[config.mk]
export PLATFORM = asap7
export DESIGN_NAME = sfifo_reader_flat
export DESIGN_NICKNAME = d
export VERILOG_FILES = /design/src/rtl/sfifo_pkg.sv /design/src/rtl/sfifo_reader_if.sv /design/src/rtl/sfifo_skid2.sv /design/src/rtl/sfifo_reader.sv /design/src/flat_wrapper.sv
export SDC_FILE = /design/constraint.sdc
export NUM_CORES = 1
export LEC_CHECK = 0
export CORE_MARGIN = 1
export CORE_UTILIZATION = 55
export CORNER = BC
export CTS_CLUSTER_DIAMETER = 8
export DETAILED_ROUTE_END_ITERATION = 8
export DONT_BUFFER_PORTS = 1
export HOLD_SLACK_MARGIN = 5.0
export PLACE_DENSITY_LB_ADDON = 0.05
export SLEW_MARGIN = 15
export SYNTH_ARGS = -nofsm -noshare
export SYNTH_HDL_FRONTEND = slang
export SYNTH_SLANG_ARGS = --single-unit
export TNS_END_PERCENT = 1
[constraint.sdc]
# times in ps, capacitances in fF
create_clock -name clock -period 373 [get_ports clock]
set_input_delay 37.3 -clock clock [delete_from_list [all_inputs] [get_ports clock]]
set_output_delay 37.3 -clock clock [all_outputs]
set_load 0.5 [all_outputs]
[src/rtl/sfifo_pkg.sv]
// Shared constants for the synchronous FIFO and its streaming reader.
package sfifo_pkg;

    localparam int unsigned FIFO_WIDTH = 8;
    localparam int unsigned FIFO_DEPTH = 16;
    localparam int unsigned FIFO_BITS  = 4;

    // Reader control states
    typedef enum logic [1:0] {
        StIdle  = 2'd0,
        StRun   = 2'd1,
        StFlush = 2'd2
    } rd_state_e;

endpackage

[src/rtl/sfifo_reader_if.sv]
// Reader-side bus: sfifo read port plus the valid/ready output stream.
interface sfifo_reader_if #(
    parameter int unsigned WIDTH = sfifo_pkg::FIFO_WIDTH
);
    logic             fifo_empty;
    logic [WIDTH-1:0] fifo_data;
    logic             fifo_read_n;
    logic             m_valid;
    logic [WIDTH-1:0] m_data;
    logic             m_ready;

    // The reader drives the read strobe and the output stream
    modport master (
        input  fifo_empty,
        input  fifo_data,
        output fifo_read_n,
        output m_valid,
        output m_data,
        input  m_ready
    );

    // FIFO and downstream consumer side
    modport slave (
        output fifo_empty,
        output fifo_data,
        input  fifo_read_n,
        input  m_valid,
        input  m_data,
        output m_ready
    );
endinterface

[src/rtl/sfifo_skid2.sv]
// Two-entry in-order skid buffer; entry 0 is always the head.
module sfifo_skid2 #(
    parameter int unsigned WIDTH = 8
) (
    input  logic             clock,
    input  logic             reset,
    input  logic             clear_i,
    input  logic             push_i,
    input  logic [WIDTH-1:0] push_data_i,
    input  logic             pop_i,
    output logic [1:0]       occ_o,
    output logic [WIDTH-1:0] head_o
);
    logic [WIDTH-1:0] e0_q, e0_d, e1_q, e1_d;
    logic [1:0]       occ_q, occ_d;

    // Next-state for entries and occupancy; clear wins over push/pop
    always_comb begin
        e0_d  = e0_q;
        e1_d  = e1_q;
        occ_d = occ_q;
        if (clear_i) begin
            occ_d = 2'd0;
        end else begin
            case (occ_q)
                2'd0: begin
                    if (push_i) begin
                        e0_d  = push_data_i;
                        occ_d = 2'd1;
                    end
                end
                2'd1: begin
                    if (push_i && pop_i) begin
                        e0_d = push_data_i;
                    end else if (pop_i) begin
                        occ_d = 2'd0;
                    end else if (push_i) begin
                        e1_d  = push_data_i;
                        occ_d = 2'd2;
                    end
                end
                2'd2: begin
                    // A push while full is only legal alongside a pop
                    if (pop_i) begin
                        e0_d = e1_q;
                        if (push_i) e1_d = push_data_i;
                        else        occ_d = 2'd1;
                    end
                end
                default: occ_d = 2'd0;
            endcase
        end
    end

    // Entry and occupancy registers
    always_ff @(posedge clock) begin
        if (reset) begin
            e0_q  <= '0;
            e1_q  <= '0;
            occ_q <= 2'd0;
        end else begin
            e0_q  <= e0_d;
            e1_q  <= e1_d;
            occ_q <= occ_d;
        end
    end

    assign occ_o  = occ_q;
    assign head_o = e0_q;

endmodule

[src/rtl/sfifo_reader.sv]
// Pulls words out of an sfifo and presents them as a valid/ready stream.
module sfifo_reader
    import sfifo_pkg::*;
#(
    parameter int unsigned FIFO_WIDTH = sfifo_pkg::FIFO_WIDTH,
    parameter int unsigned CNT_WIDTH  = 16
) (
    input  logic                 clock,
    input  logic                 reset,
    input  logic                 enable,
    input  logic                 flush,
    sfifo_reader_if.master       bus,
    output logic                 busy,
    output logic [CNT_WIDTH-1:0] words_sent
);
    rd_state_e             state_q, state_d;
    logic                  inflight_q;
    logic [CNT_WIDTH-1:0]  words_q;
    logic [1:0]            occ;
    logic [FIFO_WIDTH-1:0] head;
    logic                  pop, rd_issue, push, clear;
    logic [2:0]            need;

    // Next state, read issue and stream outputs
    always_comb begin
        state_d = state_q;
        unique case (state_q)
            StIdle: begin
                if (flush)       state_d = StFlush;
                else if (enable) state_d = StRun;
            end
            StRun: begin
                if (flush)        state_d = StFlush;
                else if (!enable) state_d = StIdle;
            end
            StFlush: begin
                if (bus.fifo_empty && !inflight_q) state_d = StIdle;
            end
            default: state_d = StIdle;
        endcase

        bus.m_valid = (occ != 2'd0) && (state_q != StFlush);
        pop         = bus.m_valid && bus.m_ready;
        // Slots that would be taken after this cycle if no new read goes out
        need        = {1'b0, occ} + {2'b00, inflight_q} - {2'b00, pop};
        rd_issue    = !reset && !bus.fifo_empty &&
                      ((state_q == StRun && enable && need < 3'd2) || state_q == StFlush);
        // Entering FLUSH empties the buffer and drops the word arriving now
        clear       = (state_d == StFlush) && (state_q != StFlush);
        push        = inflight_q && (state_q != StFlush) && (state_d != StFlush);

        bus.fifo_read_n = !rd_issue;
        bus.m_data      = head;
        busy            = (state_q != StIdle) || (occ != 2'd0) || inflight_q;
    end

    // State, in-flight flag and handshake counter
    always_ff @(posedge clock) begin
        if (reset) begin
            state_q    <= StIdle;
            inflight_q <= 1'b0;
            words_q    <= '0;
        end else begin
            state_q    <= state_d;
            inflight_q <= rd_issue;
            words_q    <= words_q + CNT_WIDTH'(pop);
        end
    end

    assign words_sent = words_q;

    sfifo_skid2 #(
        .WIDTH (FIFO_WIDTH)
    ) u_skid (
        .clock       (clock),
        .reset       (reset),
        .clear_i     (clear),
        .push_i      (push),
        .push_data_i (bus.fifo_data),
        .pop_i       (pop),
        .occ_o       (occ),
        .head_o      (head)
    );

endmodule
[src/flat_wrapper.sv]
// flat-port wrapper written by rule: the top's interface ports become plain ports
module sfifo_reader_flat import sfifo_pkg::*;
#(
    parameter int unsigned FIFO_WIDTH = sfifo_pkg::FIFO_WIDTH,
    parameter int unsigned CNT_WIDTH  = 16
)
  (clock, reset, enable, flush, busy, words_sent, bus_fifo_empty, bus_fifo_data, bus_fifo_read_n, bus_m_valid, bus_m_data, bus_m_ready);
  sfifo_reader_if bus_i ();
  input  logic clock;
  input  logic reset;
  input  logic enable;
  input  logic flush;
  output logic busy;
  output logic [CNT_WIDTH-1:0] words_sent;
  input wire logic [$bits(bus_i.fifo_empty)-1:0] bus_fifo_empty;
  input wire logic [$bits(bus_i.fifo_data)-1:0] bus_fifo_data;
  output wire logic [$bits(bus_i.fifo_read_n)-1:0] bus_fifo_read_n;
  output wire logic [$bits(bus_i.m_valid)-1:0] bus_m_valid;
  output wire logic [$bits(bus_i.m_data)-1:0] bus_m_data;
  input wire logic [$bits(bus_i.m_ready)-1:0] bus_m_ready;
  assign bus_i.fifo_empty = bus_fifo_empty;
  assign bus_i.fifo_data = bus_fifo_data;
  assign bus_fifo_read_n = bus_i.fifo_read_n;
  assign bus_m_valid = bus_i.m_valid;
  assign bus_m_data = bus_i.m_data;
  assign bus_i.m_ready = bus_m_ready;
  sfifo_reader #(.FIFO_WIDTH(FIFO_WIDTH), .CNT_WIDTH(CNT_WIDTH)) u_core (.clock(clock), .reset(reset), .enable(enable), .flush(flush), .bus(bus_i), .busy(busy), .words_sent(words_sent));
endmodule
* Word level (Yosys, flattened, before mapping)
Index checks and enable logic that the tools add are counted.
** Storage, ports and cells
- Flip-flop bits (word level) :: 37
- Bits of input ports :: 14
- Word-level logic and storage cells :: 75
** Operators by class
- Add/subtract/negate cells :: 3
- Magnitude comparators :: 1
- Equal/unequal tests :: 14
- Mux-type cells :: 22
- Bitwise logic cells :: 1
- Reduce and logical (&&, ||, !) cells :: 28
** Operator list (number)
- 2-to-1 mux 8 bit :: 7
- case mux 8 bit (3 select lines) :: 1
- 2-to-1 mux 2 bit :: 11
- adder 16 x 1 -> 16 bit :: 1
- case mux 8 bit (2 select lines) :: 1
- AND reduction 5 bit :: 3
- inequality test 2 bit (second input constant) :: 7
- case mux 2 bit (3 select lines) :: 2
- logical AND 1 bit :: 11
- equality test 2 bit (second input constant) :: 3
- nonzero test 2 bit :: 3
- equality test 2 x 1 -> 1 bit (second input constant) :: 2
- logical NOT 1 bit :: 4
- logical NOT 2 bit :: 2
- adder 2 x 1 -> 3 bit :: 1
- logical OR 1 bit :: 3
- less-than comparator 3 x 2 -> 1 bit (second input constant) :: 1
- inequality test 3 x 2 -> 1 bit (second input constant) :: 1
- nonzero test 3 bit :: 1
- subtractor 3 x 1 -> 3 bit :: 1
- inequality test 2 x 1 -> 1 bit (second input constant) :: 1
- OR reduction 2 bit :: 1
- NOT 1 bit :: 1

* Logic depth before layout (Yosys ltp)
Gate-level depths: netlist of the first run.
- Word-level depth :: 10
- Gate-level depth with buffers :: 7
- Gate-level depth less buffers :: 5

* Cells and area by module
Synthesis of the first run repeated with hierarchy kept, for this count alone.
** Unflattened totals
- Cells, all modules :: 241
- Area, all modules :: 30.793 µm²
** By module, submodules not included
- sfifo_skid2 :: times used 1, cells each 122, area each 16.053 µm², sequential area each 5.249 µm²
- sfifo_reader :: times used 1, cells each 119, area each 14.740 µm², sequential area each 5.540 µm²

* Worst setup path before layout of the first run
OpenSTA, ideal clock, no wires.
- Kind :: register -> register
- Start point :: register u_core.words_q[1] (netlist: u_core.words_sent[1])
- End point :: register u_core.words_q[13] (netlist: u_core.words_sent[13])
- Setup time :: 15.2 ps
- Data arrival time :: 181.4 ps
- Required time :: 357.8 ps
- Path slack :: 176.3 ps
- Stages on the path, launching flop included :: 7
- Buffers on the path :: 1
- Path through :: DFFHQNx1 > OR4x1 > OR4x1 > OR3x2 > BUFx6f > OAI21x1 > AND3x2
** Between the ends
- Word-level cells in the longest chain between the ends :: 1
** Ends and longest elaborated chain
- from (decl) :: line sfifo_reader.sv:18 : logic [CNT_WIDTH-1:0] words_q;
- from (signal assigned) :: line sfifo_reader.sv:66 : words_q <= words_q + CNT_WIDTH'(pop);
- adder 16 x 1 -> 16 bit :: line sfifo_reader.sv:66
No other way between the ends.
A chain may end at the register's enable or synchronous reset.

* Final worst setup path of the first run
- Start point :: register u_core.state_q[1]
- End point :: register u_core.words_q[11] (netlist: u_core.words_sent[11])
** Between the ends
- Word-level cells in the longest chain between the ends :: 4
** Ends and longest elaborated chain
- from (decl) :: line sfifo_reader.sv:16 : rd_state_e state_q, state_d;
- from (signal assigned) :: line sfifo_reader.sv:60 : state_q <= StIdle;
- from (signal assigned) :: line sfifo_reader.sv:64 : state_q <= state_d;
- inequality test 2 bit :: line sfifo_reader.sv:42 : bus.m_valid = (occ != 2'd0) && (state_q != StFlush);
- logical AND 1 bit :: line sfifo_reader.sv:42
- logical AND 1 bit :: line sfifo_reader.sv:43 : pop = bus.m_valid && bus.m_ready;
- adder 16 x 1 -> 16 bit :: line sfifo_reader.sv:66
No other way between the ends.

==> results of run 1 <==
-- flip-flops by register name (all words and copies together), names as in the netlist --
name                  flops
u_core.inflight_q         1
u_core.state_q            2
u_core.u_skid.e1_q        8
u_core.u_skid.head_o      8
u_core.u_skid.occ_o       2
u_core.words_sent        16
-- layout make-up --
cell class | instances | share of cell area
Timing Repair Buffer | 13 | 0.0328
Clock inverter | 1 | 0.00252
Tap cell | 50 | 0.0505
Multi-Input combinational cell | 132 | 0.471
Inverter | 33 | 0.0505
Sequential cell | 37 | 0.374
Clock buffer | 7 | 0.0192
-- metal layers --
layer  GRT usage  vias to the layer above  share of wire
M7             0                        -              0
M6             0                        0              0
M5        0.0240                        0          0.040
M4        0.0406                       22           0.12
M3         0.133                       99           0.45
M2         0.143                      969           0.39
M1             -                      737              -
-- layout by cell type (no fill, tap or decap), types with 2 or more instances in the layout --
cell      count
OA21x2       18
OA211x2      21
AND4x1        2
AND3x1       12
OR4x1         3
NAND2x1      21
OR3x1         5
INVx1        32
OAI21x1      13
AND3x2        3
AOI21x1       5
AND2x2        7
OR4x2         2
BUFx2        19
OR2x2         2
NOR2x1        9
DFFHQNx1     37
-- logic make-up after synthesis --
logic type / after synthesis / share of synthesized area
AO/OA/AOI/OAI: 60 / 0.254
XOR/XNOR: 2 / 0.0124
buffers and inverters: 46 / 0.0976
flip-flops: 37 / 0.399
AND/OR/NAND/NOR: 70 / 0.237
-- through the flow --
stage                     power (mW)  instance area (um^2)  cells  hold slack [ps]
after CTS                      0.250                  28.5    268             5.02
final                          0.249                  28.9    273             11.9
after detailed placement       0.172                  27.3    252             32.6
after floorplan                0.172                  27.0    215             32.0
after global placement         0.172                  27.3    252             32.8
after global routing           0.256                  28.9    273             10.3
-- critical path, cell delays in order (launching register included) --
cell      delay [ps]
DFFHQNx1          59
INVx2             14
AO221x1           44
OR3x2             50
OR3x1             30
AOI21x1           10
-- power by group --
part | internal [mW] | total, mW | leakage, nW | switching, mW
sequential | 0.150 | 0.152 | 6.10 | 0.00197
combinational | 0.00855 | 0.0172 | 11.6 | 0.00860
clock | 0.0294 | 0.0801 | 0.397 | 0.0507
-- how the worst max path moves through the flow --
| stage | from | endpoint | slack [ps] |
|---|---|---|---|
| 3_5_place_dp | u_core.state_q[1] | u_core.words_sent[13] | 154 |
| 3_3_place_gp | u_core.state_q[1] | u_core.words_sent[13] | 159 |
| 6_report | u_core.state_q[1] | u_core.words_sent[11] | 151 |
| 4_1_cts | u_core.state_q[1] | u_core.words_sent[14] | 152 |
| 2_1_floorplan | u_core.words_sent[1] | u_core.words_sent[13] | 176 |
| 5_1_grt | u_core.state_q[1] | u_core.words_sent[14] | 145 |
==> flow_summary_export.csv, run 1 <==
group,metric,value,unit
global_routing,grt_max_degree,35,
layout,multi_input_comb_area,13.6,um^2
route,drtAntennaViolNets,0,
sta,hold_viol,0,
synth,yosys-top-cells-count,"DFFHQNx1 (37), INVx1 (32), NAND2x1 (21), OA211x2 (21), OA21x2 (18)",
layout,fin_nets,236,
status,status,"complete, no violations",
layout,layout-drive-gt1-share,0.354,
clock_network,cts_resized,0,
clock_network,htreeDepth,2,
route,wl_m4,52,um
sta,skew,2.86,ps
power,p_leak,18.1,nW
synth,synth_area,27.0,um^2
clock_network,clk_pin_slew,25,ps
synth,synth.top_cell.area_share,0.399,
synth,synth_seq_cells,37,
critical_path,r2r-start,"u_core.state_q[1]",
layout,antennaDiodeCount,0,
clock_network,ctsHoldBuffers,8,
synth,synth_top_cell_by_area,"DFFHQNx1",
synth,avgSynthCellArea,0.126,um^2
power,irDropWorstVdd,0.00184,V
synth,yosysSeqAreaShare,0.399,
layout,syn_to_final_growth,6.85,%
critical_path,path_class,"reg2reg",
sta,fmax,4500,MHz
hold_path,worst_hold_path.endpoint,"u_core.state_q[0]",
synth,synth_cell_types,30,
power,p_per_area,8640,nW/um^2
die,die_w,9.01,um
synth,ys.flop_type,"DFFHQNx1",
synth,ys_warn_count,1,
critical_path,rrSetupSlack,151,ps
clock_network,cts_tree,"built",
clock_network,cts_inserted_buffers,5,
route,drt-pass1-iter-count,3,
route,viasPerCell,6.69,
sta,slew_headroom,0.417,
route,drt_iter0_drc,22,
place,portBuffers,0,
route,num_vias,1827,
place,dpl.hpwl,310,um
place,detailedPlace.worstSlack,154,ps
global_routing,grt_pass1_vias,1674,
die,fp-row-count,25,
critical_path,crit_required,401,ps
clock_network,cts_setup_buffers,0,
critical_path,r2r_cells,5,
route,wire_per_inst,1.65,um
route,m2_length,177,um
sta,layout_min_cycle_time,222,ps
layout,final_core_util,0.614,
route,wl_m3,202,um
hold_path,min_path_cells,3,
die,start_util,0.575,
global_routing,track_usage,0.0694,
hold_path,hold_class,"in2reg",
die,core-area,47.0,um^2
sta,fin_ws,151,ps
layout,seq_area,10.8,um^2
route,drt_wl_total,450,um
die,dieHeight,9.01,um
sta,period_share,0.595,
clock_network,clk_path_buf_depth,2,
global_routing,grt.overflow.total,0,
die,dieArea,81.2,um^2
critical_path,worstPathMaxFanout,13,
route,drc,0,
layout,fillCellCount,267,
critical_path,critPathLaunchType,"register",
die,io-pin-count,41,
synth,synthesis.nets,229,
clock_network,cts_sinks,37,
sta,drv_slew,0,
hold_path,min-delay-start,"flush",
critical_path,crit_arrival,250,ps
place,gp_congestion,0.516,
critical_path,reg2reg_to,"u_core.words_sent[11]",
critical_path,end_kind,"register",
synth,ys_async_sr_fraction,0,
sta,worst_pin_slew,187,ps
clock_network,cts_root_buf,"BUFx2",
sta,setup_viol,0,
clock_network,clk_latency,38,ps
synth,synth.most_common_cell,"DFFHQNx1",
sta,rsz0062_at_grt,"no",
synth,synthTopCellsByArea,"DFFHQNx1 (40%), OA211x2 (9.1%), NAND2x1 (6.8%)",
synth,synth_cells,215,
global_routing,grt_pass1_wl,713,um
sta,setup_tns,0,ps
flow_run,drv_cap,0,
(Power assumes the default switching activity.)
==> run 2: changes to the inputs <==
Settings changed: ABC_AREA from default to 1.
Clock period 373 ps to 203 ps, I/O delays scaled along.
==> run 2 against run 1 <==
  * Synthesized cell count is 22% higher
  * Setup slack worse by 150 ps
  * Flip-flop and latch count stayed put
  * Wire length is 22% higher
  * Global-route usage is 1.0 points higher
  * Fmax is 11% higher
==> flow_summary_export.csv, run 2 <==
group,metric,value,unit
global_routing,grt_pass1_vias,2074,
synth,synthTopCellsByArea,"DFFHQNx1 (33%), NOR2x1 (11%), OAI21x1 (8.3%)",
status,status,"complete, no violations",
layout,final_cell_mix,"INVx1 (40), NOR2x1 (39), DFFHQNx1 (36), BUFx2 (30), OAI21x1 (23)",
synth,synth.most_common_cell,"INVx1",
synth,synth.top_cell.area_share,0.335,
global_routing,grt_max_degree,22,
synth,ys_async_sr_fraction,0,
synth,synth_cell_types,26,
die,dieArea,93.2,um^2
die,die_w,9.66,um
critical_path,crit_required,234,ps
clock_network,htreeDepth,2,
critical_path,path_class,"reg2reg",
clock_network,cts_sinks,37,
sta,worst_pin_slew,88.6,ps
global_routing,grt.overflow.total,0,
synth,yosysSeqAreaShare,0.335,
hold_path,hold_class,"in2reg",
clock_network,cts_root_buf,"BUFx2",
critical_path,worstPathMaxFanout,16,
clock_network,cts_tree,"built",
layout,layout-drive-gt1-share,0.307,
sta,setup_viol,0,
die,dieHeight,9.66,um
route,wire_per_inst,1.51,um
sta,hold_viol,0,
sta,slew_headroom,0.723,
route,drc,0,
sta,skew,4.02,ps
critical_path,end_kind,"register",
route,drtAntennaViolNets,0,
global_routing,grt_pass1_wl,917,um
sta,layout_min_cycle_time,200,ps
critical_path,r2r_cells,9,
place,detailedPlace.worstSlack,6.89,ps
layout,final_common_cell,"INVx1",
route,viasPerCell,5.94,
power,irDropWorstVdd,0.00293,V
hold_path,min_path_cells,4,
layout,syn_to_final_growth,17.2,%
synth,synth_area,32.2,um^2
clock_network,clk_pin_slew,25,ps
die,fp-row-count,28,
power,total_power,553,uW
route,drt-pass1-iter-count,3,
synth,synth_seq_cells,37,
place,portBuffers,0,
clock_network,cts_inserted_buffers,5,
sta,drv_slew,0,
sta,fmax,4990,MHz
critical_path,crit_arrival,231,ps
route,drt_iter0_drc,18,
critical_path,critPathLaunchType,"register",
clock_network,clk_latency,40,ps
synth,synthesis.nets,277,
sta,whs,5.85,ps
layout,antennaDiodeCount,0,
global_routing,track_usage,0.0796,
layout,final_core_util,0.657,
layout,largest_register_ff_count,16,
power,p_leak,23.9,nW
flow_run,drv_cap,0,
die,io-pin-count,41,
synth,ys_warn_count,1,
die,start_util,0.560,
synth,ys.flop_type,"DFFHQNx1",
die,core-area,57.6,um^2
layout,fin_nets,322,
clock_network,clk_path_buf_depth,2,
synth,avgSynthCellArea,0.123,um^2
power,p_per_area,14600,nW/um^2
synth,synth_cells,263,
sta,fin_ws,2.80,ps
synth,yosys-top-cells-count,"INVx1 (41), NOR2x1 (39), DFFHQNx1 (37), OAI21x1 (23), NAND2x1 (18)",
sta,rsz0062_at_grt,"yes",
place,dpl.hpwl,408,um
synth,synth_top_cell_by_area,"DFFHQNx1",
sta,period_share,0.986,
route,num_vias,2167,
place,gp_congestion,0.528,
route,drt_wl_total,551,um
-- run 2: cell count changes in the layout (fill, tap and decap cells not counted), sizes merged, moves of 4 or more --
cell | before | now
OAI21 | 13 | 23
OR3 | 7 | 0
AND3 | 15 | 7
AOI21 | 5 | 16
NAND3 | 0 | 14
INV | 34 | 46
NOR2 | 9 | 42
OA211 | 21 | 0
OR4 | 5 | 1
AND2 | 7 | 16
OA21 | 18 | 5
BUF | 20 | 54
AO21 | 1 | 14
-- run 2: layout make-up --
cell class                 instances  area [um^2]
fill                             348         19.8
multi-input combinational        172         18.6
sequential                        37         10.8
timing repair buffer              46         3.73
inverter                          46         2.13
tap                               56         1.63
clock buffer                       8        0.904
-- run 2: power breakdown --
| group | switching [mW] | internal [mW] |
|---|---|---|
| sequential | 0.00159 | 0.277 |
| clock | 0.0950 | 0.106 |
| combinational | 0.0438 | 0.0294 |
| total | 0.140 | 0.413 |
-- run 2: per-layer routing --
metal	up-vias	GRT usage	wire (um)
M7	-	0	0
M1	913	-	-
M4	26	0.0304	48
M5	0	0.0270	23
M3	92	0.143	247
M6	0	0	0
M2	1136	0.190	231
-- run 2: timing repair --
| item | CTS | global route |
|---|---|---|
| hold endpoints to repair | 34 | 0 |
| setup buffers | 5 | 6 |
| setup endpoints to repair | 1 | 19 |
| gates resized for setup | 2 | 4 |
| pin swaps | 2 | 2 |
| cloned | 0 | 0 |
| hold buffers | 24 | 0 |
-- run 2: worst paths after layout --
path,startpoint,end,slack (ps)
setup / recovery,u_core.state_q[1],u_core.u_skid.e1_q[4],3
setup reg to reg,u_core.state_q[1],u_core.u_skid.e1_q[4],3
hold reg to reg,u_core.words_sent[6],u_core.words_sent[6],41
hold / removal,bus_fifo_data[0],u_core.u_skid.e1_q[0],6
-- run 2: stage by stage --
stage	std cells	TNS (ps)	cell area, um^2
finish	365	0	37.8
global route	365	-20.2	37.8
CTS	359	0	37.2
detailed placement	322	0	34.0
global placement	322	0	34.0
floorplan	263	0	32.2
-- run 2: logic make-up after synthesis --
| family | count (synthesis) | share of synthesized area |
|---|---|---|
| DFF | 37 | 0.335 |
| buffers and inverters | 54 | 0.0905 |
| AOI/OAI and AO/OA | 60 | 0.206 |
| and+or+nand+nor | 110 | 0.359 |
| xor gates and xnor gates | 2 | 0.0104 |
-- run 2: critical path: stages, from the launching register on --
cell,delay (ps)
DFFHQNx1,42
BUFx3,17
INVx3,7
NAND2x2,14
AOI211x1,22
NAND2x1,16
OA21x2,34
BUFx3,20
OAI21x1,7
NOR2x1,8
==> run 3: changes to the inputs <==
Settings changed: CORE_MARGIN 1 to 0.5, CTS_BUF_LIST from default to BUFx16f_ASAP7_75t_R.
==> run 3 against run 2 <==
  * Final cell count fell by 3.3%
  * Largest cell class unchanged
  * Critical path depth did not move
  * Clock power rose by 70%
  * Sequential share of layout area rose by 0.20 points
  * Critical path type unchanged
==> flow_summary_export.csv, run 3 (synthesized netlist as in run 2, its figures left out) <==
group,metric,value,unit
sta,period_share,0.963,
route,drt_wl_total,510,um
power,p_int,536,uW
route,num_vias,2154,
critical_path,end_kind,"register",
die,start_util,0.560,
clock_network,cts_root_buf,"BUFx16f",
power,p_per_area,18400,nW/um^2
power,irDropWorstVdd,0.00880,V
place,portBuffers,0,
critical_path,crit_arrival,217,ps
sta,worst_pin_slew,85.9,ps
critical_path,worstPathMaxFanout,7,
sta,setup_viol,0,
layout,antennaDiodeCount,0,
clock_network,cts_tree,"built",
layout,stdcell_area,37.5,um^2
route,topRoutingLayerUsed,"M5",
status,status,"complete, no violations",
place,dpl.hpwl,384,um
sta,rsz0062_at_grt,"no",
die,dieHeight,8.66,um
critical_path,crit_required,225,ps
place,post_dp_cell_area,34.1,um^2
route,drt-pass1-iter-count,2,
layout,final_cell_mix,"INVx1 (44), NOR2x1 (39), DFFHQNx1 (36), OAI21x1 (23), BUFx2 (21)",
layout,largest_register_ff_count,16,
layout,fin_nets,310,
clock_network,clk_latency,31,ps
route,drt_iter0_drc,4,
power,power_frac_seq,0.411,
global_routing,grt_pass1_vias,1942,
clock_network,clk_pin_slew,8,ps
route,m2_length,211,um
global_routing,grt_max_degree,21,
clock_network,htreeDepth,2,
sta,layout_min_cycle_time,195,ps
die,die_w,8.66,um
critical_path,path_class,"reg2reg",
die,core-area,57.6,um^2
sta,skew,1.80,ps
route,wire_per_inst,1.44,um
layout,layout-drive-gt1-share,0.263,
route,viasPerCell,6.10,
sta,setup_tns,0,ps
power,p_leak,23.4,nW
sta,hold_viol,0,
route,drtAntennaViolNets,0,
sta,drv_slew,0,
route,wl_m4,58,um
route,wl_m3,217,um
place,gp_congestion,0.537,
clock_network,clk_path_buf_depth,2,
clock_network,cts_inserted_buffers,5,
layout,syn_to_final_growth,16.4,%
die,fp-row-count,28,
layout,final_common_cell,"INVx1",
hold_path,hold_class,"in2reg",
clock_network,cts_sinks,37,
power,p_comb_frac,0.096,
global_routing,grt_pass1_wl,855,um
global_routing,track_usage,0.0894,
global_routing,grt.overflow.total,0,
power,p_clk_frac,0.493,
die,dieArea,74.9,um^2
die,io-pin-count,41,
power,total_power,692,uW
power,p_sw_frac,0.226,
route,drc,0,
power,switching_power,157,uW
sta,fmax,5120,MHz
critical_path,critPathLaunchType,"register",
sta,slew_headroom,0.731,
flow_run,drv_cap,0,
[run 3: cell count changes in the layout (fill, tap and decap cells not counted), moves of 2 or more]
cell and delta:
BUFx4f -2, BUFx12 -2, INVx1 +4, BUFx16f +5, BUFx2 -9, BUFx3 -8
[run 3: worst paths after layout]
| check | startpoint | end | slack (ps) | cells after the start |
|---|---|---|---|---|
| setup / recovery | u_core.state_q[1] | u_core.words_sent[5] | 8 | 9 |
| hold / removal | bus_m_ready | u_core.words_sent[0] | 7 | 3 |
| setup reg to reg | u_core.state_q[1] | u_core.words_sent[5] | 8 | 9 |
| hold reg to reg | u_core.words_sent[6] | u_core.words_sent[6] | 40 | 1 |
[run 3: critical path: stages, from the launching register on]
cell      delay, ps
DFFHQNx1         49
INVx2            14
NAND2x2          14
NAND2x2          12
NOR2x2           12
NAND2x2          18
NOR2x2           16
BUFx6f           18
NAND2x1          11
AND3x1           19
[run 3: metrics by stage]
step	setup slack (ps)	util	cells	hold WS, ps
4_1_cts	0.958	0.649	351	6.06
6_report	7.60	0.652	353	6.52
5_1_grt	0.403	0.652	353	7.48
3_3_place_gp	7.68	0.592	322	17.5
2_1_floorplan	5.56	-	263	23.4
3_5_place_dp	3.69	0.592	322	18.3
[run 3: power groups by stage]
stage	Sequential [mW]	Combinational [mW]	Clock, mW
final	0.285	0.0661	0.341
after CTS	0.285	0.0654	0.345
after detailed placement	0.291	0.0518	0
after global placement	0.291	0.0519	0
after floorplan	0.291	0.0501	0
after global routing	0.285	0.0691	0.353
[run 3: area by class of cell]
cell class	count	area, um^2
Sequential cell	37	10.8
Clock buffer	5	1.60
Clock inverter	3	0.131
Inverter	46	2.10
Fill cell	341	20.0
Tap cell	56	1.63
Timing Repair Buffer	34	2.73
Multi-Input combinational cell	172	18.5
[run 3: layer usage]
metal | vias to the layer above | track usage
M1 | 890 | -
M2 | 1110 | 0.217
M3 | 124 | 0.152
M4 | 30 | 0.0355
M5 | 0 | 0.0365
M6 | 0 | 0
M7 | - | 0
[run 3: what timing repair did]
| action | in CTS | in global routing |
|---|---|---|
| endpoints found under the setup margin | 0 | 2 |
| hold buffers | 21 | 0 |
| endpoints found under the hold margin | 30 | 0 |
| gates resized for setup | 0 | 1 |
| setup buffers | 0 | 2 |
